`config.mk`:
```
export PLATFORM = asap7
export DESIGN_NAME = vga_pixel_src
export DESIGN_NICKNAME = d
export VERILOG_FILES = /design/src/rtl/vga_pkg.sv /design/src/rtl/vga_pixel_src_key_debounce.sv /design/src/rtl/vga_pixel_src.sv
export SDC_FILE = /design/constraint.sdc
export NUM_CORES = 1
export LEC_CHECK = 0
export BUFFER_PORTS_ARGS = -buffer_cell BUFx2_ASAP7_75t_R
export CAP_MARGIN = 20
export CELL_PAD_IN_SITES_DETAIL_PLACEMENT = 1
export CELL_PAD_IN_SITES_GLOBAL_PLACEMENT = 2
export CORE_UTILIZATION = 46
export CORNER = TC
export DETAILED_ROUTE_END_ITERATION = 10
export HOLD_SLACK_MARGIN = 10.0
export PLACE_DENSITY = 0.84
export RECOVER_POWER = 25
export SLEW_MARGIN = 20
export SYNTH_ARGS = -nofsm -noshare
export SYNTH_HDL_FRONTEND = slang
export SYNTH_HIERARCHICAL = 1
export SYNTH_MINIMUM_KEEP_SIZE = 0
export SYNTH_SLANG_ARGS = --single-unit
```
`constraint.sdc`:
```
# times in ps, capacitances in fF
create_clock -name clk -period 690 [get_ports clk]
set_input_delay 34.5 -clock clk [delete_from_list [all_inputs] [get_ports clk]]
set_output_delay 34.5 -clock clk [all_outputs]
set_load 3 [all_outputs]
```
`src/rtl/vga_pkg.sv`:
```
// ============================================================================
// Module : vga_pkg
// Brief  : Shared VGA constants, pattern-mode enum and RGB565 colours.
// Rev    : 1.0
// ============================================================================
`default_nettype none

package vga_pkg;

  localparam int H_ACT = 640;
  localparam int V_ACT = 480;

  typedef enum logic [1:0] {
    MODE_RED   = 2'd0,
    MODE_BARS  = 2'd1,
    MODE_CHECK = 2'd2,
    MODE_BOX   = 2'd3
  } mode_e;

  localparam logic [15:0] RGB_WHITE   = 16'hFFFF;
  localparam logic [15:0] RGB_YELLOW  = 16'hFFE0;
  localparam logic [15:0] RGB_CYAN    = 16'h07FF;
  localparam logic [15:0] RGB_GREEN   = 16'h07E0;
  localparam logic [15:0] RGB_MAGENTA = 16'hF81F;
  localparam logic [15:0] RGB_RED     = 16'hF800;
  localparam logic [15:0] RGB_BLUE    = 16'h001F;
  localparam logic [15:0] RGB_BLACK   = 16'h0000;

  function automatic logic [15:0] bar_colour(input logic [2:0] idx);
    logic [15:0] c;
    case (idx)
      3'd0:    c = RGB_WHITE;
      3'd1:    c = RGB_YELLOW;
      3'd2:    c = RGB_CYAN;
      3'd3:    c = RGB_GREEN;
      3'd4:    c = RGB_MAGENTA;
      3'd5:    c = RGB_RED;
      3'd6:    c = RGB_BLUE;
      default: c = RGB_BLACK;
    endcase
    return c;
  endfunction

endpackage

`default_nettype wire

```
`src/rtl/vga_pixel_src_key_debounce.sv`:
```
// ============================================================================
// Module : key_debounce
// Brief  : 2-flop synchroniser, stable-time debouncer and press pulse for an
//          active-low pushbutton.
// Rev    : 1.0
// ============================================================================
`default_nettype none

module key_debounce #(
  parameter int DEB_CYCLES = 500000
) (
  input  logic clk,
  input  logic rst_n,
  input  logic key_n_i,
  output logic press_o
);

  localparam int CW = (DEB_CYCLES > 1) ? $clog2(DEB_CYCLES) : 1;

  logic          sync1_q;
  logic          sync2_q;
  logic          deb_q;
  logic          press_q;
  logic [CW-1:0] cnt_q;

  always_ff @(posedge clk or negedge rst_n) begin
    if (!rst_n) begin
      sync1_q <= 1'b1;
      sync2_q <= 1'b1;
      deb_q   <= 1'b1;
      press_q <= 1'b0;
      cnt_q   <= '0;
    end else begin
      sync1_q <= key_n_i;
      sync2_q <= sync1_q;
      press_q <= 1'b0;
      // Counting runs only while the synchronised level disagrees.
      if (sync2_q == deb_q) begin
        cnt_q <= '0;
      end else if (cnt_q == CW'(DEB_CYCLES - 1)) begin
        deb_q   <= sync2_q;
        cnt_q   <= '0;
        press_q <= ~sync2_q;
      end else begin
        cnt_q <= cnt_q + CW'(1);
      end
    end
  end

  assign press_o = press_q;

endmodule

`default_nettype wire

```
`src/rtl/vga_pixel_src.sv`:
```
// ============================================================================
// Module : vga_pixel_src
// Brief  : RGB565 test-pattern source for the VGA timing block, one-cycle
//          latency. Define VGA_PIXEL_SRC_GRID_EN for a white grid overlay.
// Rev    : 1.0
// ============================================================================
`default_nettype none

module vga_pixel_src
  import vga_pkg::*;
#(
  parameter int H_ACT      = vga_pkg::H_ACT,
  parameter int V_ACT      = vga_pkg::V_ACT,
  parameter int DEB_CYCLES = 500000,
  parameter int BOX_SIZE   = 32,
  parameter int CHK_SHIFT  = 5
) (
  input  logic        clk,
  input  logic        rst_n,
  input  logic        frame_sync,
  input  logic        pix_req,
  input  logic        key_n,
  output logic [15:0] pix_rgb,
  output logic        pix_vld,
  output logic [1:0]  mode
);

  logic [9:0]  x_q;
  logic [8:0]  y_q;
  logic [9:0]  bx_q;
  logic [8:0]  by_q;
  logic        bdx_q;
  logic        bdy_q;
  mode_e       mode_q;
  mode_e       pend_q;
  logic [15:0] rgb_q;
  logic        vld_q;
  logic        press;
  logic [15:0] pix_d;
  logic [2:0]  bar_idx;
  logic [10:0] bx_end;
  logic [9:0]  by_end;
  logic        in_box;

  key_debounce #(
    .DEB_CYCLES(DEB_CYCLES)
  ) u_key (
    .clk    (clk),
    .rst_n  (rst_n),
    .key_n_i(key_n),
    .press_o(press)
  );

  assign bar_idx = 3'(x_q / 10'(H_ACT / 8));
  assign bx_end  = {1'b0, bx_q} + 11'(BOX_SIZE);
  assign by_end  = {1'b0, by_q} + 10'(BOX_SIZE);
  assign in_box  = (x_q >= bx_q) && ({1'b0, x_q} < bx_end) &&
                   (y_q >= by_q) && ({1'b0, y_q} < by_end);

  always_comb begin
    pix_d = RGB_BLACK;
    case (mode_q)
      MODE_RED:   pix_d = RGB_RED;
      MODE_BARS:  pix_d = bar_colour(bar_idx);
      MODE_CHECK: pix_d = (x_q[CHK_SHIFT] ^ y_q[CHK_SHIFT]) ? RGB_WHITE : RGB_BLACK;
      MODE_BOX:   pix_d = in_box ? RGB_GREEN : RGB_BLACK;
      default:    pix_d = RGB_BLACK;
    endcase
`ifdef VGA_PIXEL_SRC_GRID_EN
    if ((x_q[5:0] == 6'd0) || (y_q[5:0] == 6'd0)) pix_d = RGB_WHITE;
`endif
  end

  always_ff @(posedge clk or negedge rst_n) begin
    if (!rst_n) begin
      x_q    <= '0;
      y_q    <= '0;
      bx_q   <= '0;
      by_q   <= '0;
      bdx_q  <= 1'b1;
      bdy_q  <= 1'b1;
      mode_q <= MODE_RED;
      pend_q <= MODE_RED;
      rgb_q  <= '0;
      vld_q  <= 1'b0;
    end else begin
      vld_q <= pix_req;
      rgb_q <= pix_req ? pix_d : RGB_BLACK;

      if (press) pend_q <= mode_e'(pend_q + 2'd1);

      if (frame_sync) begin
        x_q    <= '0;
        y_q    <= '0;
        mode_q <= pend_q;
        // At a bound the box turns around and holds still for one frame.
        if (bdx_q) begin
          if (bx_q == 10'(H_ACT - BOX_SIZE)) bdx_q <= 1'b0;
          else                               bx_q  <= bx_q + 10'd1;
        end else begin
          if (bx_q == 10'd0) bdx_q <= 1'b1;
          else               bx_q  <= bx_q - 10'd1;
        end
        if (bdy_q) begin
          if (by_q == 9'(V_ACT - BOX_SIZE)) bdy_q <= 1'b0;
          else                              by_q  <= by_q + 9'd1;
        end else begin
          if (by_q == 9'd0) bdy_q <= 1'b1;
          else              by_q  <= by_q - 9'd1;
        end
      end else if (pix_req) begin
        if (x_q == 10'(H_ACT - 1)) begin
          x_q <= '0;
          y_q <= (y_q == 9'(V_ACT - 1)) ? 9'd0 : y_q + 9'd1;
        end else begin
          x_q <= x_q + 10'd1;
        end
      end
    end
  end

  assign pix_rgb = rgb_q;
  assign pix_vld = vld_q;
  assign mode    = mode_q;

endmodule

`default_nettype wire
```
`asap7_excerpts/config.mk`:
```
# Excerpt of asap7/config.mk
# The design's config.mk overrides what is set with ?=.
export DONT_USE_CELLS          = *x1p*_ASAP7* *xp*_ASAP7*
export DONT_USE_CELLS          += SDF* ICG*
export PLACE_DENSITY ?= 0.60
export MIN_ROUTING_LAYER       ?= M2
export MIN_CLK_ROUTING_LAYER   ?= M4
export MAX_ROUTING_LAYER       ?= M7
```
`asap7_excerpts/tech.lef`:
```
# Excerpt of asap7/lef/asap7_tech_1x_201209.lef
LAYER M1
  TYPE ROUTING ;
  DIRECTION VERTICAL ;
  PITCH 0.036 ;
  WIDTH 0.018 ;
END M1
LAYER M2
  TYPE ROUTING ;
  DIRECTION HORIZONTAL ;
  WIDTH 0.018 ;
  PITCH 0.045 0.036 ;
END M2
LAYER M3
  TYPE ROUTING ;
  DIRECTION VERTICAL ;
  PITCH 0.036 ;
  WIDTH 0.018 ;
END M3
LAYER M4
  TYPE ROUTING ;
  DIRECTION HORIZONTAL ;
  PITCH 0.048 ;
  WIDTH 0.024 ;
END M4
LAYER M5
  TYPE ROUTING ;
  DIRECTION VERTICAL ;
  PITCH 0.048 ;
  WIDTH 0.024 ;
END M5
LAYER M6
  TYPE ROUTING ;
  DIRECTION HORIZONTAL ;
  PITCH 0.064 ;
  WIDTH 0.032 ;
END M6
LAYER M7
  TYPE ROUTING ;
  DIRECTION VERTICAL ;
  PITCH 0.064 ;
  WIDTH 0.032 ;
  TYPE ROUTING ;
  DIRECTION VERTICAL ;
END M7
# Excerpt of asap7/lef/asap7sc7p5t_28_R_1x_220121a.lef
SITE asap7sc7p5t
  CLASS CORE ;
  SIZE 0.054 BY 0.270 ;
END asap7sc7p5t
```
`asap7_excerpts/setRC.tcl`:
```
# Excerpt of asap7/setRC.tcl
# Resistance in kohm and capacitance in fF, per um of wire. Final timing uses extracted values instead.
set_layer_rc -layer M2 -resistance 4.62311E-02 -capacitance 1.84542E-01
set_layer_rc -layer M3 -resistance 3.63251E-02 -capacitance 1.53955E-01
set_layer_rc -layer M4 -resistance 2.03083E-02 -capacitance 1.89434E-01
set_layer_rc -layer M5 -resistance 1.93005E-02 -capacitance 1.71593E-01
set_layer_rc -layer M6 -resistance 1.18619E-02 -capacitance 1.76146E-01
set_layer_rc -layer M7 -resistance 1.25311E-02 -capacitance 1.47030E-01
set_wire_rc -signal -resistance 3.23151E-02 -capacitance 1.73323E-01
set_wire_rc -clock -resistance 5.13971E-02 -capacitance 1.44549E-01
```
`asap7_excerpts/cells.lib`:
```
/* Excerpt of the cell library that the flow read, with its values unchanged. It holds, for a
   selection of cell families, the type with the most total area after synthesis (run 1). It also
   covers part of the worst setup path after layout (run 1). Some of that path's arcs have their
   delay table, in full. Where several tables fit an arc's edges, the slowest sets its delay; tables
   that set no delay on this path are left out. Units and nominal conditions, the same in each file,
   are given once. Other cells, attributes and tables are omitted. */
/* asap7/lib/NLDM/asap7sc7p5t_INVBUF_RVT_TT_nldm_220122.lib.gz */
library (asap7sc7p5t_INVBUF_RVT_TT_nldm_211120) {
  delay_model : table_lookup;
  capacitive_load_unit (1,ff);
  leakage_power_unit : "1pW";
  time_unit : "1ps";
  voltage_unit : "1V";
  input_threshold_pct_fall : 50;
  input_threshold_pct_rise : 50;
  nom_temperature : 25;
  nom_voltage : 0.7;
  output_threshold_pct_fall : 50;
  output_threshold_pct_rise : 50;
  slew_lower_threshold_pct_fall : 10;
  slew_lower_threshold_pct_rise : 10;
  slew_upper_threshold_pct_fall : 90;
  slew_upper_threshold_pct_rise : 90;
  operating_conditions (PVT_0P7V_25C) {
    process : 1;
    temperature : 25;
    voltage : 0.7;
  }
  cell (BUFx2_ASAP7_75t_R) {
    area : 0.0729;
    leakage_power () {
      value : 136.426;
    }
    pin (Y) {
      direction : output;
      function : "A";
    }
    pin (A) {
      direction : input;
      capacitance : 0.534279;
    }
  }
}
/* asap7/lib/NLDM/asap7sc7p5t_SEQ_RVT_TT_nldm_220123.lib */
library (asap7sc7p5t_SEQ_RVT_TT_nldm_220123) {
  cell (DFFASRHQNx1_ASAP7_75t_R) {
    area : 0.37908;
    leakage_power () {
      value : 288.555;
    }
    pin (QN) {
      direction : output;
      function : "IQN";
    }
    pin (CLK) {
      direction : input;
      capacitance : 0.462899;
    }
    pin (D) {
      direction : input;
      capacitance : 0.561679;
    }
    pin (RESETN) {
      direction : input;
      capacitance : 0.73979;
    }
    pin (SETN) {
      direction : input;
      capacitance : 1.07945;
    }
    ff (IQN,IQNN) {
      clear : "!SETN";
      clocked_on : "CLK";
      next_state : "!D";
      preset : "!RESETN";
    }
  }
}
/* asap7/lib/NLDM/asap7sc7p5t_SIMPLE_RVT_TT_nldm_211120.lib.gz */
library (asap7sc7p5t_SIMPLE_RVT_TT_nldm_211120) {
  lu_table_template (delay_template_7x7_x1) {
    variable_1 : input_net_transition;
    variable_2 : total_output_net_capacitance;
  }
  cell (AND3x1_ASAP7_75t_R) {
    area : 0.08748;
    leakage_power () {
      value : 100.76;
    }
    pin (Y) {
      direction : output;
      function : "(A * B * C)";
    }
    pin (A) {
      direction : input;
      capacitance : 0.589755;
    }
    pin (B) {
      direction : input;
      capacitance : 0.553015;
    }
    pin (C) {
      direction : input;
      capacitance : 0.55229;
    }
  }
  cell (FAx1_ASAP7_75t_R) {
    area : 0.20412;
    pin (CON) {
      direction : output;
      function : "(!A * !B) + (!A * !CI) + (!B * !CI)";
      timing () {
        related_pin : "A";
        timing_sense : negative_unate;
        timing_type : combinational;
        when : "(B * !CI)";
        cell_rise (delay_template_7x7_x1) {
          index_1 ("5, 10, 20, 40, 80, 160, 320");
          index_2 ("0.72, 1.44, 2.88, 5.76, 11.52, 23.04, 46.08");
          values ( \
            "19.4293, 25.1288, 36.4655, 59.0284, 104.088, 194.151, 374.189", \
            "21.0477, 26.8016, 38.1244, 60.7281, 105.803, 195.86, 375.887", \
            "23.9436, 29.6903, 41.0582, 63.6835, 108.712, 198.79, 378.818", \
            "29.1153, 35.0914, 46.5197, 69.115, 114.216, 204.349, 384.382", \
            "36.5732, 43.8283, 56.6794, 79.5396, 124.83, 215.014, 395.104", \
            "46.9623, 56.0466, 71.9696, 99.0218, 146.441, 236.38, 416.66", \
            "61.0116, 73.0329, 93.7554, 127.577, 184.178, 279.716, 459.814" \
          );
        }
      }
    }
    pin (SN) {
      direction : output;
      function : "(A * B * !CI) + (A * !B * CI) + (!A * B * CI) + (!A * !B * !CI)";
    }
    pin (A) {
      direction : input;
      capacitance : 1.82696;
    }
    pin (B) {
      direction : input;
      capacitance : 1.99671;
    }
    pin (CI) {
      direction : input;
      capacitance : 1.49446;
    }
  }
  cell (OR3x1_ASAP7_75t_R) {
    area : 0.08748;
    leakage_power () {
      value : 98.7865;
    }
    pin (Y) {
      direction : output;
      function : "(A) + (B) + (C)";
    }
    pin (A) {
      direction : input;
      capacitance : 0.591509;
    }
    pin (B) {
      direction : input;
      capacitance : 0.553062;
    }
    pin (C) {
      direction : input;
      capacitance : 0.553348;
    }
  }
  cell (XNOR2x2_ASAP7_75t_R) {
    area : 0.16038;
    leakage_power () {
      value : 236.537;
    }
    pin (Y) {
      direction : output;
      function : "(A * B) + (!A * !B)";
      timing () {
        related_pin : "B";
        timing_sense : positive_unate;
        timing_type : combinational;
        when : "A";
        cell_rise (delay_template_7x7_x1) {
          index_1 ("5, 10, 20, 40, 80, 160, 320");
          index_2 ("1.44, 2.88, 5.76, 11.52, 23.04, 46.08, 92.16");
          values ( \
            "22.3553, 26.1395, 32.61, 44.4656, 67.4577, 113.131, 204.299", \
            "23.8582, 27.6292, 34.0974, 45.9548, 68.9524, 114.627, 205.796", \
            "27.1661, 30.9165, 37.3785, 49.2335, 72.2339, 117.911, 209.079", \
            "33.0188, 36.8211, 43.2759, 55.1543, 78.1709, 123.862, 215.042", \
            "41.1439, 45.0216, 51.5942, 63.5779, 86.7565, 132.376, 223.508", \
            "52.2915, 56.4018, 63.1445, 75.1174, 98.0915, 144.059, 235.277", \
            "66.4744, 71.0558, 78.2856, 90.4357, 113.369, 159.322, 250.654" \
          );
        }
      }
    }
    pin (A) {
      direction : input;
      capacitance : 0.972655;
    }
    pin (B) {
      direction : input;
      capacitance : 0.940348;
    }
  }
}
```
==> Word level (Yosys, flattened, before mapping) <==
Index checks and enable logic that the tools add are counted.
Widths: inputs -> output; s select.
{ "totals": {"ff_bits": 84, "inputBits": 5, "output_inout_bits": 19, "wordCells": 93} }
{ "op_classes": {"addsub": 10, "n_div": 1, "order_cmp": 4, "eq_ne": 19, "mux": 28, "n_bitwise": 3, "n_reduce_logical": 13} }
{ "op_table": {"columns": ["cell", "n"], "rows": [
  ["$pmux 16 s7", 1],
  ["$pmux 16 s4", 1],
  ["$mux 9", 7],
  ["$mux 10", 6],
  ["$mux 19", 2],
  ["$mux 16", 2],
  ["$add 10x1->10 const B", 2],
  ["$eq 10x10->1 const B", 2],
  ["$add 19x1->19 const B", 1],
  ["$eq 19x19->1 const B", 1],
  ["$add 9x1->9 const B", 2],
  ["$eq 9x9->1 const B", 2],
  ["$add 10x6->11 const B", 1],
  ["$lt 10x11->1", 1],
  ["$mux 11", 1],
  ["$add 9x6->10 const B", 1],
  ["$div 10x7->10 const B", 1],
  ["$ge 10x10->1", 1],
  ["$logic_not 10->1", 1],
  ["$lt 9x10->1", 1],
  ["$sub 10x1->10 const B", 1],
  ["$eq 3x3->1 const B", 3],
  ["$ge 9x9->1", 1],
  ["$logic_not 9->1", 1],
  ["17 further kinds", 35]
]} }

==> Depth between registers and ports, before layout <==
Gate-level depths: netlist (run 1).
{ "logic_depth": {"ltp_word": 8, "mapped_depth": 10, "mapped_depth_nobuf": 10} }

==> Modules after synthesis <==
Netlist (run 1), hierarchy kept.
{ "modules_own_cells": {"columns": ["module", "n_inst", "cells_each", "area_per_inst_um2", "seq_area_each_um2"], "rows": [
  ["vga_pixel_src", 1, 430, 56.235, 18.196],
  ["key_debounce", 1, 101, 15.863, 8.719]
]} }

==> Worst setup path after synthesis (run 1) <==
Ideal clock, no wire load.
{ "synth_timing": {"path_kind": "reg2reg", "from": "reg bdx_q", "to": "reg bx_q[9]", "setup_time_ps": 8.6, "arrival_ps": 374.0, "t_required_ps": 681.4, "setup_slack_ps": 307.3, "stages_incl_launch_ff": 11, "path_buffers": 0, "period_less_slack_ps": 382.7, "cell_sequence": "DFFASRHQNx1 INVx1 FAx1 INVx1 FAx1 INVx1 OR4x1 OR5x1 INVx1 OA21x2 XNOR2x2"} }
{ "synth_between": {"elab_chain_len": 2, "word_cells_on_any_way": 4, "classes_between": "2 x eq/ne; 1 x mux; 1 x reduce/logical"} }
{ "synth_lines": {"columns": ["element", "line_no", "source"], "rows": [
  ["start, declared", "vga_pixel_src.sv:32", "logic bdx_q;"],
  ["start signal, assigned", "vga_pixel_src.sv:80", "bdx_q <= 1'b1;"],
  ["start signal, assigned", "vga_pixel_src.sv:98", "if (bx_q == 10'(H_ACT - BOX_SIZE)) bdx_q <= 1'b0;"],
  ["start signal, assigned", "vga_pixel_src.sv:101", "if (bx_q == 10'd0) bdx_q <= 1'b1;"],
  ["$ne 2x2->1 (no source line)", null, null],
  ["$reduce_and 3->1 (no source line)", null, null],
  ["end signal, assigned", "vga_pixel_src.sv:99", "else bx_q <= bx_q + 10'd1;"],
  ["end signal, assigned", "vga_pixel_src.sv:102", "else bx_q <= bx_q - 10'd1;"],
  ["end, declared", "vga_pixel_src.sv:30", "logic [9:0] bx_q;"]
]} }
Several ways; a longest one is shown, not always the timed one.
A chain may end at the register's enable or synchronous reset.

==> Final worst setup path (run 1) <==
Ends and elaborated chain as after synthesis.

==> Use of the excerpt's cells after synthesis (run 1) <==
{ "synth_cell_usage": {"columns": ["cell_type", "n", "total_area_um2"], "rows": [
  ["DFFASRHQNx1", 71, 26.915],
  ["XNOR2x2", 29, 4.651],
  ["AND3x1", 37, 3.237],
  ["BUFx2", 43, 3.135],
  ["OR3x1", 32, 2.799],
  ["FAx1", 3, 0.612],
  ["other types (37)", 316, 30.749],
  ["total", 531, 72.098]
]} }

==> Worst setup path after layout (run 1), arc by arc <==
With extracted wires. A load is pins plus wire; the timer also models wire resistance, so a delay can differ from the table's value at that load.
{ "layout_launch": {"path_kind": "reg2reg", "launch_clock_arrival_ps": 64.7} }
{ "layout_path_arcs": {"columns": ["cell_type", "arc", "edge_in_out", "wire_delay_in_ps", "input_slew_ps", "load_fF", "cell_delay_ps", "t_out_ps"], "rows": [
  ["DFFASRHQNx1", "CLK -> QN", "rise -> rise", 0.0, 25.2, 9.25, 99.9, 164.6],
  ["INVx1", "A -> Y", "rise -> fall", 0.4, 96.3, 5.70, 50.0, 214.9],
  ["FAx1", "A -> CON", "fall -> rise", 0.4, 59.7, 1.86, 42.8, 258.2],
  ["INVx1", "A -> Y", "rise -> fall", 0.1, 57.1, 3.57, 31.0, 289.3],
  ["FAx1", "CI -> CON", "fall -> rise", 0.2, 37.3, 2.66, 44.3, 333.8],
  ["INVx1", "A -> Y", "rise -> fall", 0.3, 76.8, 2.00, 26.8, 360.8],
  ["OR4x1", "D -> Y", "fall -> fall", 0.2, 31.5, 1.30, 44.7, 405.7],
  ["OR5x1", "E -> Y", "fall -> fall", 0.1, 19.7, 0.74, 48.5, 454.2],
  ["INVx1", "A -> Y", "fall -> rise", 0.1, 17.3, 0.59, 10.2, 464.5],
  ["OA21x2", "A1 -> Y", "rise -> rise", 0.0, 10.6, 0.98, 21.6, 486.1],
  ["XNOR2x2", "B -> Y", "rise -> rise", 0.1, 12.2, 0.69, 22.6, 508.8]
]} }
{ "layout_path_end": {"arrival_ps": 508.9, "t_required_ps": 741.5, "setup_slack_ps": 232.6} }

==> metrics.md, run 1 <==
| Metric | Value |
|---|---|
| Maximum number of buffers from clock root to sink | `2` |
| M4 wirelength from detailed routing | `72 um` |
| Clock net sink count | `71` |
| Number of placement rows | `46` |
| Worst slew pin tran | `355 ps` |
| Cell count after synthesis | `531` |
| Max_slew headroom | `-11.1%` |
| F_max | `2190 MHz` |
| Combinational family with the most area after synthesis | `simple AND/OR/NAND/NOR gates` |
| Initial DRC count | `156` |
| Seq/Total Area, Yosys | `37.3%` |
| Master cell of the clock root buffer | `BUFx4_ASAP7_75t_R` |
| Adder and majority gate portion of the synthesized area | `1.76%` |
| Later-pin clock latency in the skew report | `65 ps` |
| Vias in the first global route | `4,778` |
| Via Count | `5,010` |
| Net switching component of the power | `0.163 mW` |
| Complex-gate fraction of the synthesized area | `17.9%` |
| Cell-internal power | `0.231 mW` |
| Cell-by-cell trace of the critical path | `INVx1 > FAx1 > INVx1 > FAx1 > INVx1 > OR4x1 > OR5x1 > INVx1 > OA21x2 > XNOR2x2` |
| Clock slew at the register clock pins of the worst setup and hold paths | `25 ps` |
| WL M3 | `769 um` |
| Overflow after GRT | `0` |
| Leakage component of the power | `57.1 nW` |
| Period Utilization, post-route | `66.3%` |
| Slowest cell on the critical path | `DFFASRHQNx1_ASAP7_75t_R` |
| DR pass1 iterations | `3` |
| Number of port buffers | `23` |
| Overall fraction of global-route tracks in use | `8.69%` |
| Wl on M2 | `587 um` |
| Number of violations of the max-capacitance limit | `0` |
| Wire length of the first global-routing pass | `2.38 mm` |
| Number of endpoints with negative hold slack in the final report | `0` |
| Die X-Extent | `14.5 um` |
| Htree depth | `3` |
| Die Span Y | `14.5 um` |
| Wire length reported by the detailed router | `1.46 mm` |
| FF+latch count, synth | `71` |
| Sequential share of power | `41.2%` |
| Clock tree from TritonCTS | `done` |
| Highest ir drop seen on vdd | `1.39 mV` |
| Post-CTS Setup Repair Bufs | `0` |
| Mapped cell area | `72.1 um2` |
| Failing checks | `slew limit` |
| Gate power share | `35.8%` |
| Yosys warning count | `33` |
| Synth-to-Final Area Change | `8.82%` |
| Number of top-level pins | `24` |
| CTS-repair resized insts | `0` |
| Maximum number of pins on one net before global-route repair | `72` |
| Most frequent cell on the critical path | `INVx1_ASAP7_75t_R` |
| Fraction of final layout cells sized beyond drive strength 1 | `29.3%` |
| Residual antenna-violating net count after detailed routing | `0` |
| Fin worst setup slack | `233 ps` |
| Critical path class | `flop to flop` |
| Drt via density | `7.23` |
| Cts hold-fix bufs | `6` |
| Unrepaired setup endpoints after global routing | `false` |
| Synth unique cells | `43` |
| Arrival time of the worst setup path | `509 ps` |
| Number of inserted diodes | `0` |
| Post-synthesis simple-gate area fraction | `24.7%` |
| Worst Hold Class | `input pin to flop` |
| Worst stage delay on the critical path | `100 ps` |
| Initial Utilization | `46.5%` |
| Sequential cell area | `26.9 um2` |
| Nature of the critical path endpoint | `flop` |
| Clock skew | `3.74 ps` |
| Max Fanout on Critical Path | `14` |
| Pwr per Cell Area | `5020 mW/mm2` |
| Area used by multi-input combinational logic | `38.9 um2` |
| Post-route DRC | `0` |
| Startpoint Class | `flop` |
| Net switching fraction of the power | `41.3%` |
| Final routed wire length divided by cell count | `2.11 um` |
| Post-Place Setup Slack | `236 ps` |
| Detail Placement HPWL | `1.03 mm` |
| Filler-free cell count of the finished design | `693` |
| Xor-xnor portion of the synthesized cell area | `9.61%` |
| Max-slew violation total from the final report | `72` |
| Sum of internal, switching and leakage power | `0.394 mW` |
| Proportion of register bits with asynchronous set or reset after synthesis | `100%` |
| Number of failing setup endpoints in the final timing report | `0` |
| Top flip-flop cell by instance count after synthesis | `DFFASRHQNx1_ASAP7_75t_R` |
| Post-layout net count | `604` |
| Run status | `finished, violations left` |
| Core area | `155 um2` |
| Cts bufs inserted | `9` |
| Sum Neg Setup Slack | `0 ps` |
| Post-Synthesis Mean Instance Area | `0.136 um2` |
| Gpl congestion | `0.563` |
| Proportion of power drawn by the clock network | `23.0%` |
| Final critical path time including I/O delays and setup | `457 ps` |
| Required time reported for the critical path endpoint | `741 ps` |
| Number of fill cells in the layout | `1,064` |
| Die outline area | `211 um2` |
| Cell Count Post-Placement | `670` |
kinds of logic after synthesis:
kind of cell,after synthesis
XOR/XNOR,43
adder cells (fa/ha/maj),8
flip-flops,71
AO/OA/AOI/OAI,108
AND/OR/NAND/NOR,191
other,2
buffers and inverters,108
cell usage after synthesis, types with 9 or more instances:
master | n | area, um2
NOR2x1_ASAP7_75t_R | 17 | 1.49
XNOR2x2_ASAP7_75t_R | 29 | 4.65
OAI21x1_ASAP7_75t_R | 13 | 1.52
OR4x1_ASAP7_75t_R | 11 | 1.12
OA21x2_ASAP7_75t_R | 24 | 2.45
AND3x1_ASAP7_75t_R | 37 | 3.24
DFFASRHQNx1_ASAP7_75t_R | 71 | 26.9
AND4x1_ASAP7_75t_R | 16 | 1.63
INVx1_ASAP7_75t_R | 62 | 2.71
AO21x1_ASAP7_75t_R | 24 | 2.10
OR3x1_ASAP7_75t_R | 32 | 2.80
NAND2x1_ASAP7_75t_R | 25 | 2.19
BUFx2_ASAP7_75t_R | 43 | 3.13
OR2x2_ASAP7_75t_R | 13 | 1.14
AND2x2_ASAP7_75t_R | 21 | 1.84
OA211x2_ASAP7_75t_R | 9 | 1.05
XOR2x2_ASAP7_75t_R | 12 | 1.92
layout make-up:
cell class                      instances  share of cell area, %
Tie cell                               71                   3.96
Clock inverter                          3                  0.353
Multi-Input combinational cell        350                   49.6
Inverter                               62                   3.46
Clock buffer                           13                   2.01
Timing Repair Buffer                   31                   2.88
Tap cell                               92                   3.42
Sequential cell                        71                   34.3
power by group through the flow:
stage	clock [mW]	sequential [mW]	combinational, mW
floorplan	0	0.128	0.164
global placement	0	0.164	0.138
detailed placement	0	0.165	0.140
CTS	0.0918	0.162	0.142
global route	0.0962	0.165	0.148
finish	0.0904	0.162	0.141
layer usage:
layer / global-route usage (%) / vias to the layer above / share of wire (%)
M4: 1.60 / 33 / 4.9
M5: 2.62 / 0 / 2.2
M3: 18.4 / 175 / 53
M7: 0 / - / 0
M1: - / 1872 / -
M2: 19.5 / 2930 / 40
M6: 0 / 0 / 0
worst paths after layout:
kind,from,to,slack (ps),cells past startpoint
setup / recovery,bdx_q$_DFFE_PN1P_,bx_q[9]$_DFFE_PN0P_,233,10
setup reg to reg,bdx_q$_DFFE_PN1P_,bx_q[9]$_DFFE_PN0P_,233,10
hold / removal,frame_sync,x_q[9]$_DFFE_PN0P_,13,2
max in group asynchronous,rst_n,u_key/sync1_q$_DFF_PN1_,456,4
min in group asynchronous,rst_n,bx_q[7]$_DFFE_PN0P_,80,4
hold reg to reg,u_key/sync1_q$_DFF_PN1_,u_key/sync2_q$_DFF_PN1_,45,1
critical path: cells and delay by family (launching register included):
family	cells	cell delay, ps
xor+xnor	1	23
buf+inv	4	118
fa+ha+maj	2	87
compound gates	1	22
flops	1	100
simple gates	2	93
sequential cells by signal, summed over array words and instances (netlist names):
name,cells
y_q,9
u_key/deb_q,1
pend_q,2
by_q,9
u_key/cnt_q,19
mode,2
u_key/press_o,1
pix_rgb,3
x_q,10
bx_q,10
bdx_q,1
u_key/sync2_q,1
pix_vld,1
u_key/sync1_q,1
bdy_q,1
placed cells by master (no fill, tap or decap), types with 7 or more instances in the layout:
cell type                 n
AND2x2_ASAP7_75t_R       21
AND3x1_ASAP7_75t_R       37
AND4x1_ASAP7_75t_R       16
AO21x1_ASAP7_75t_R       24
AOI21x1_ASAP7_75t_R       7
BUFx2_ASAP7_75t_R        32
BUFx4_ASAP7_75t_R         9
DFFASRHQNx1_ASAP7_75t_R  71
INVx1_ASAP7_75t_R        62
NAND2x1_ASAP7_75t_R      25
NOR2x1_ASAP7_75t_R       17
OA211x2_ASAP7_75t_R       9
OA21x2_ASAP7_75t_R       24
OAI21x1_ASAP7_75t_R      13
OR2x2_ASAP7_75t_R        13
OR3x1_ASAP7_75t_R        32
OR4x1_ASAP7_75t_R        11
OR5x1_ASAP7_75t_R         8
TIEHIx1_ASAP7_75t_R      71
XNOR2x2_ASAP7_75t_R      29
XOR2x2_ASAP7_75t_R       12
stage by stage:
step / instance area, um2 / util (%) / hold slack [ps]
CTS: 78.5 / 50.6 / 10.5
detailed placement: 76.2 / 49.2 / 40.0
global placement: 76.2 / 49.2 / 40.0
global route: 78.5 / 50.6 / 11.1
floorplan: 75.1 / - / 7.83
finish: 78.5 / 50.6 / 13.5
Power figures use the tool's default switching activity.
==> inputs of run 2 (changes only) <==
--- a/config.mk
+++ b/config.mk
@@ -9,11 +9,11 @@
 export CAP_MARGIN = 20
 export CELL_PAD_IN_SITES_DETAIL_PLACEMENT = 1
 export CELL_PAD_IN_SITES_GLOBAL_PLACEMENT = 2
-export CORE_UTILIZATION = 46
+export CORE_UTILIZATION = 38
 export CORNER = TC
 export DETAILED_ROUTE_END_ITERATION = 10
 export HOLD_SLACK_MARGIN = 10.0
-export PLACE_DENSITY = 0.84
+export PLACE_DENSITY = 0.74
 export RECOVER_POWER = 25
 export SLEW_MARGIN = 20
 export SYNTH_ARGS = -nofsm -noshare
==> constraint.sdc (replaced) <==
# times in ps, capacitances in fF
create_clock -name clk -period 420 [get_ports clk]
set_input_delay 21 -clock clk [delete_from_list [all_inputs] [get_ports clk]]
set_output_delay 21 -clock clk [all_outputs]
set_load 3 [all_outputs]
==> run 2 against run 1 <==
Effect of this change: global-route usage is 1.2 points lower; highest routed layer unchanged; die area is 18% higher; largest cell class unchanged; setup slack worse by 200 ps; hold slack better by 5.5 ps; clock power is 54% higher; the flow now finishes without violations; sequential power is 46% higher; routed wire length is 3.1% higher; power is 66% higher.
==> metrics.md, run 2 (synthesis results as in run 1) <==
| Metric | Value |
|---|---|
| Leakage component of the power | `59.9 nW (+4.8%)` |
| GR M4 Demand/Resource | `1.72% (+0.11 points)` |
| Required time reported for the critical path endpoint | `471 ps (-270 ps)` |
| Startpoint Class | `flop` |
| Maximum number of pins on one net before global-route repair | `27 (-63%)` |
| Clock slew at the register clock pins of the worst setup and hold paths | `26 ps (about the same)` |
| Die X-Extent | `15.8 um (+8.6%)` |
| Net switching fraction of the power | `41.3% (about the same)` |
| Post-layout net count | `627 (+3.8%)` |
| Final critical path time including I/O delays and setup | `392 ps (-65.8 ps)` |
| Gpl congestion | `0.552 (-2.0%)` |
| Number of fill cells in the layout | `1,177 (+11%)` |
| Core area | `185 um2 (+20%)` |
| Overall fraction of global-route tracks in use | `7.53% (-1.2 points)` |
| Most frequent cells in the layout | `DFFASRHQNx1_ASAP7_75t_R, TIEHIx1_ASAP7_75t_R, INVx1_ASAP7_75t_R, BUFx2_ASAP7_75t_R, AND3x1_ASAP7_75t_R` |
| Final Util | `43.4% (-7.2 points)` |
| Arrival time of the worst setup path | `443 ps (-66 ps)` |
| Wire length of the first global-routing pass | `2.40 mm (+1.1%)` |
| Crit path capture | `bx_q[9]$_DFFE_PN0P_` |
| Reg2reg path depth | `10 (unchanged)` |
| Cts bufs inserted | `9 (unchanged)` |
| Vias in the first global route | `4,790 (+0.25%)` |
| Nature of the critical path endpoint | `flop` |
| Later-pin clock latency in the skew report | `65 ps (about the same)` |
| Maximum number of buffers from clock root to sink | `2 (unchanged)` |
| Fraction of final layout cells sized beyond drive strength 1 | `31.8% (+2.5 points)` |
| Residual antenna-violating net count after detailed routing | `0 (unchanged)` |
| Die outline area | `249 um2 (+18%)` |
| Sequential share of power | `36.2% (-5.0 points)` |
| Worst slew pin tran | `126 ps (-230 ps)` |
| Max Fanout on Critical Path | `5 (-9)` |
| Clock skew | `5.12 ps (+1.38 ps)` |
| Detail Placement HPWL | `1.09 mm (+5.8%)` |
| Synth-to-Final Area Change | `11.5%` |
| Critical path startpoint | `bdx_q$_DFFE_PN1P_` |
| Max-slew violation total from the final report | `0 (-100%)` |
| Gate power share | `42.6% (+6.8 points)` |
| Via Count | `5,040 (+0.60%)` |
| Number of flip-flops under the largest register name | `19 (unchanged)` |
| CTS-repair resized insts | `0 (unchanged)` |
| Pwr per Cell Area | `8120 mW/mm2 (+62%)` |
| M2 global-route usage | `17.0% (-2.5 points)` |
| Routing usage on M3 | `16.0% (-2.3 points)` |
| Unrepaired setup endpoints after global routing | `false` |
| Number of top-level pins | `24 (unchanged)` |
| Clock tree from TritonCTS | `done` |
| Top reg by flops | `u_key/cnt_q` |
| Number of port buffers | `23 (unchanged)` |
| Beginning of the worst register-to-register path | `bdx_q$_DFFE_PN1P_` |
| Net switching component of the power | `0.269 mW (+66%)` |
| Wire length reported by the detailed router | `1.51 mm (+3.1%)` |
| Number of violations of the max-capacitance limit | `0 (unchanged)` |
| Final hold slack | `19.0 ps (+5.54 ps)` |
| Worst Hold Class | `input pin to flop` |
| Number of failing setup endpoints in the final timing report | `0 (unchanged)` |
| Post-route DRC | `0 (unchanged)` |
| Number of endpoints with negative hold slack in the final report | `0 (unchanged)` |
| Post-Place Setup Slack | `29.0 ps (-207 ps)` |
| Critical path class | `flop to flop` |
| Period Utilization, post-route | `93.2% (+27 points)` |
| Die Span Y | `15.8 um (+8.6%)` |
| Sum Neg Setup Slack | `0 ps (unchanged)` |
| Final routed wire length divided by cell count | `2.08 um (-1.1%)` |
| Initial Utilization | `38.9% (-7.6 points)` |
| Run status | `complete, no violations` |
| Htree depth | `3 (unchanged)` |
| Proportion of power drawn by the clock network | `21.3% (-1.7 points)` |
| Clock net sink count | `71 (unchanged)` |
| Drt via density | `6.97 (-3.6%)` |
| Number of placement rows | `50 (+8.7%)` |
| Biggest registers after layout | `u_key/cnt_q: 19 flops, bx_q: 10 flops, x_q: 10 flops` |
| Initial DRC count | `150 (-3.8%)` |
| Fin worst setup slack | `28.4 ps (-204 ps)` |
| Overflow after GRT | `0 (unchanged)` |
| Worst-case register-to-register setup slack | `28 ps (-204 ps)` |
| Cell-internal power | `0.383 mW (+66%)` |
| Number of inserted diodes | `0 (unchanged)` |
| F_max | `2550 MHz (+17%)` |
| FF-to-FF End | `bx_q[9]$_DFFE_PN0P_` |
| Most used routing layer in global routing | `M2` |
| Highest ir drop seen on vdd | `1.88 mV (+36%)` |
| DR pass1 iterations | `3 (unchanged)` |
| Max_slew headroom | `60.7% (+72 points)` |
| Master cell of the clock root buffer | `BUFx4_ASAP7_75t_R` |
## run 2: changes by cell type in the layout (fill, tap and decap cells not counted)
| cell | previous run | this run |
|---|---|---|
| BUFx3_ASAP7_75t_R | 0 | 16 |
| BUFx2_ASAP7_75t_R | 32 | 38 |
| INVx3_ASAP7_75t_R | 0 | 2 |
| BUFx8_ASAP7_75t_R | 1 | 0 |
| INVx4_ASAP7_75t_R | 2 | 1 |
## run 2: layout make-up
class                      count  area (um2)  area share (%)
tap                          100        2.92            3.63
multi-input combinational    350        38.9            48.4
sequential                    71        26.9            33.5
inverter                      62        2.71            3.37
clock buffer                  11        1.33            1.65
timing repair buffer          54        4.17            5.19
tie                           71        3.11            3.86
clock inverter                 4       0.335           0.417
## run 2: repair_timing
item / in CTS / in global routing
hold buffers: 13 / 0
hold endpoints to repair: 33 / 0
setup buffers: 0 / 0
## run 2: how the worst min path moves through the flow
stage,cells after the start,from,slack (ps),endpoint
6_report,4,frame_sync,19,x_q[8]$_DFFE_PN0P_
5_1_grt,4,frame_sync,16,x_q[8]$_DFFE_PN0P_
4_1_cts,4,frame_sync,18,x_q[8]$_DFFE_PN0P_
3_5_place_dp,1,key_n,27,u_key/sync1_q$_DFF_PN1_
3_3_place_gp,1,key_n,26,u_key/sync1_q$_DFF_PN1_
2_1_floorplan,0,rst_n,-6,bdx_q$_DFFE_PN1P_
## run 2: worst max-delay path, cell delays in order, from the launching register on
cell and delay, ps:
DFFASRHQNx1_ASAP7_75t_R 63, INVx1_ASAP7_75t_R 29, FAx1_ASAP7_75t_R 39, INVx1_ASAP7_75t_R 32
FAx1_ASAP7_75t_R 43, INVx1_ASAP7_75t_R 24, OR4x1_ASAP7_75t_R 44, OR5x1_ASAP7_75t_R 48
INVx1_ASAP7_75t_R 10, OA21x2_ASAP7_75t_R 22, XNOR2x2_ASAP7_75t_R 23
## run 2: stage by stage
stage	cells	power (mW)	instance area [um2]
global placement	695	0.513	77.8
CTS	723	0.657	80.4
finish	723	0.653	80.4
global route	723	0.679	80.4
floorplan	600	0.480	75.1
detailed placement	695	0.517	77.8
## run 2: power groups by stage
stage / clock [mW] / combinational (mW) / sequential [mW]
after global routing: 0.147 / 0.292 / 0.240
final: 0.139 / 0.278 / 0.236
after global placement: 0 / 0.273 / 0.240
after detailed placement: 0 / 0.276 / 0.241
after CTS: 0.141 / 0.279 / 0.237
after floorplan: 0 / 0.270 / 0.210
## run 2: routing by layer
metal / vias to the layer above / routed length [um]
M1: 1917 / -
M3: 141 / 782
M2: 2955 / 632
M5: 0 / 25
M7: - / 0
M4: 27 / 67
M6: 0 / 0
==> inputs of run 3 (changes only) <==
--- a/config.mk
+++ b/config.mk
@@ -5,16 +5,17 @@
 export SDC_FILE = /design/constraint.sdc
 export NUM_CORES = 1
 export LEC_CHECK = 0
-export BUFFER_PORTS_ARGS = -buffer_cell BUFx2_ASAP7_75t_R
 export CAP_MARGIN = 20
 export CELL_PAD_IN_SITES_DETAIL_PLACEMENT = 1
 export CELL_PAD_IN_SITES_GLOBAL_PLACEMENT = 2
-export CORE_UTILIZATION = 38
+export CORE_UTILIZATION = 39
 export CORNER = TC
 export DETAILED_ROUTE_END_ITERATION = 10
+export DONT_BUFFER_PORTS = 1
 export HOLD_SLACK_MARGIN = 10.0
 export PLACE_DENSITY = 0.74
 export RECOVER_POWER = 25
+export SETUP_SLACK_MARGIN = 40.0
 export SLEW_MARGIN = 20
 export SYNTH_ARGS = -nofsm -noshare
 export SYNTH_HDL_FRONTEND = slang
==> run 3 against run 2 <==
Effect of this change: the flow now finishes with violations (slew limit); sequential power fell by 3%; first-iteration DRC count rose by 24%; highest routed layer unchanged; maximum frequency rose by 8.1%; hold slack got worse by 4.5 ps; core utilization rose by 0.10 points; critical path depth did not move; critical endpoint unchanged; combinational power rose by 5%.
==> metrics.md, run 3 (synthesis results as in run 1) <==
| Metric | Value |
|---|---|
| Final routed wire length divided by cell count | `2.08 um (-0.12%)` |
| Post-layout net count | `611 (-2.6%)` |
| Detail Placement HPWL | `1.02 mm (-5.8%)` |
| Period Utilization, post-route | `86.2% (-7.0 points)` |
| Gpl congestion | `0.548 (-0.80%)` |
| Number of top-level pins | `24 (unchanged)` |
| DR pass1 iterations | `3 (unchanged)` |
| Filler-free cell count of the finished design | `708 (-2.1%)` |
| GR M4 Demand/Resource | `1.47% (-0.25 points)` |
| Cts bufs inserted | `9 (unchanged)` |
| Highest ir drop seen on vdd | `2.14 mV (+13%)` |
| Required time reported for the critical path endpoint | `471 ps (about the same)` |
| Biggest registers after layout | `u_key/cnt_q: 19 flops, bx_q: 10 flops, x_q: 10 flops` |
| Worst-case register-to-register setup slack | `58 ps (+29 ps)` |
| Maximum number of buffers from clock root to sink | `2 (unchanged)` |
| Die X-Extent | `15.6 um (-1.1%)` |
| Sum Neg Setup Slack | `0 ps (unchanged)` |
| Leakage component of the power | `59.2 nW (-1.1%)` |
| Routing usage on M3 | `16.0% (-0.066 points)` |
| Number of port buffers | `0 (-100%)` |
| Master cell of the clock root buffer | `BUFx4_ASAP7_75t_R` |
| Number of flip-flops under the largest register name | `19 (unchanged)` |
| Clock net sink count | `71 (unchanged)` |
| Worst Hold Class | `input pin to flop` |
| Cell-by-cell trace of the critical path | `INVx2 > FAx1 > INVx1 > FAx1 > INVx1 > OR4x1 > OR5x1 > INVx1 > OA21x2 > XNOR2x2` |
| Most used routing layer in global routing | `M2` |
| Initial DRC count | `186 (+24%)` |
| Htree depth | `3 (unchanged)` |
| Sum of internal, switching and leakage power | `0.678 mW (+3.9%)` |
| Die Span Y | `15.6 um (-1.1%)` |
| Core area | `183 um2 (-1.2%)` |
| Arrival time of the worst setup path | `413 ps (-29 ps)` |
| Max Fanout on Critical Path | `5 (unchanged)` |
| Cell Count Post-Placement | `671 (-3.5%)` |
| F_max | `2760 MHz (+8.1%)` |
| Top reg by flops | `u_key/cnt_q` |
| Fraction of final layout cells sized beyond drive strength 1 | `30.3% (-1.5 points)` |
| Drt via density | `6.91 (-0.94%)` |
| Critical path class | `flop to flop` |
| M2 global-route usage | `18.1% (+1.1 points)` |
| Worst stage delay on the critical path | `67 ps (+4 ps)` |
| Wire length of the first global-routing pass | `2.42 mm (+0.67%)` |
| Via Count | `4,889 (-3.0%)` |
| Die outline area | `243 um2 (-2.2%)` |
| Maximum number of pins on one net before global-route repair | `72 (+170%)` |
| Number of inserted diodes | `0 (unchanged)` |
| Residual antenna-violating net count after detailed routing | `0 (unchanged)` |
| Pwr per Cell Area | `8510 mW/mm2 (+4.8%)` |
| Most frequent cells in the layout | `DFFASRHQNx1_ASAP7_75t_R, TIEHIx1_ASAP7_75t_R, INVx1_ASAP7_75t_R, AND3x1_ASAP7_75t_R, OR3x1_ASAP7_75t_R` |
| Overall fraction of global-route tracks in use | `7.63% (+0.099 points)` |
| Final critical path time including I/O delays and setup | `362 ps (-29.3 ps)` |
| Run status | `finished, violations left` |
| Worst slew pin tran | `326 ps (+200 ps)` |
| Vias in the first global route | `4,806 (+0.33%)` |
| Critical path depth in cells | `10 (unchanged)` |
| Most frequent cell on the critical path | `INVx1_ASAP7_75t_R` |
| Post-route DRC | `0 (unchanged)` |
| Number of violations of the max-capacitance limit | `0 (unchanged)` |
| Synth-to-Final Area Change | `10.5%` |
| Startpoint Class | `flop` |
| Failing checks | `slew limit` |
| Max_slew headroom | `-1.75% (-62 points)` |
| Dominant delay contributor by cell family on the critical path | `simple AND/OR/NAND/NOR gates` |
| Wire length reported by the detailed router | `1.47 mm (-2.2%)` |
| Unrepaired setup endpoints after global routing | `false` |
| Number of cells traversed by the worst hold path | `4 (unchanged)` |
| Worst Path Buf+Inv | `4 (unchanged)` |
| Initial Utilization | `39.4% (+0.47 points)` |
| Number of fill cells in the layout | `1,149 (-2.4%)` |
| Clock tree from TritonCTS | `done` |
| Later-pin clock latency in the skew report | `65 ps (about the same)` |
| Clock skew | `4.23 ps (-0.888 ps)` |
| Clock slew at the register clock pins of the worst setup and hold paths | `26 ps (about the same)` |
| Max-slew violation total from the final report | `72 (+72)` |
| Nature of the critical path endpoint | `flop` |
| Number of placement rows | `50 (unchanged)` |
| Number of failing setup endpoints in the final timing report | `0 (unchanged)` |
| Number of endpoints with negative hold slack in the final report | `0 (unchanged)` |
| Reg2reg path depth | `10 (unchanged)` |
| Final Util | `43.5% (+0.10 points)` |
| Slowest cell on the critical path | `DFFASRHQNx1_ASAP7_75t_R` |
| Overflow after GRT | `0 (unchanged)` |
-- run 3: cell types whose count changed in the layout (fill, tap and decap cells not counted), sizes merged --
cell	before	now
BUF	65	50
-- run 3: layout make-up --
cell class	count	area, um2	share of cell area, %
Timing Repair Buffer	38	3.12	3.92
Sequential cell	71	26.9	33.8
Clock inverter	4	0.408	0.513
Tie cell	71	3.11	3.90
Multi-Input combinational cell	350	38.9	48.9
Inverter	62	2.73	3.42
Tap cell	100	2.92	3.66
Clock buffer	12	1.53	1.92
-- run 3: what timing repair did --
| action | in CTS | in global routing |
|---|---|---|
| setup endpoints to repair | 1 | 1 |
| hold endpoints to repair | 92 | 0 |
| pin swaps | 0 | 2 |
| hold buffers | 16 | 0 |
| setup buffers | 2 | 3 |
-- run 3: worst min-delay path, delay by kind of cell --
family           cells  cell delay, ps
XOR/XNOR             1              33
AND/OR/NAND/NOR      3              42
-- run 3: worst paths after layout --
kind | startpoint | end
max | bdx_q$_DFFE_PN1P_ | bx_q[9]$_DFFE_PN0P_
min in group asynchronous | rst_n | x_q[1]$_DFFE_PN0P_
min | pix_req | x_q[7]$_DFFE_PN0P_
min reg2reg | u_key/sync1_q$_DFF_PN1_ | u_key/sync2_q$_DFF_PN1_
max in group asynchronous | rst_n | bdy_q$_DFFE_PN1P_
max reg2reg | bdx_q$_DFFE_PN1P_ | bx_q[9]$_DFFE_PN0P_
-- run 3: routing by layer --
layer,part of all wire [%],wire (um),vias to the layer above
M7,0,0,-
M6,0,0,0
M3,52,771,129
M4,3.3,49,31
M1,-,-,1886
M5,1.2,18,0
M2,43,634,2843
-- run 3: report_power, final --
group / leakage [nW] / internal, mW / total, mW / switching, mW
Sequential: 11.3 / 0.180 / 0.228 / 0.0477
Combinational: 45.5 / 0.149 / 0.293 / 0.145
Clock: 2.51 / 0.0742 / 0.157 / 0.0824
Total: 59.2 / 0.403 / 0.678 / 0.275
-- run 3: metrics by stage --
| stage | hold slack (ps) | cell area (um2) | setup WS (ps) |
|---|---|---|---|
| after floorplan | -5.67 | 75.1 | 47.0 |
| after global placement | 1.47 | 76.1 | 45.5 |
| after detailed placement | 1.47 | 76.1 | 39.0 |
| after CTS | 11.9 | 79.6 | 40.2 |
| after global routing | 10.1 | 79.7 | 43.6 |
| final | 14.5 | 79.7 | 57.8 |
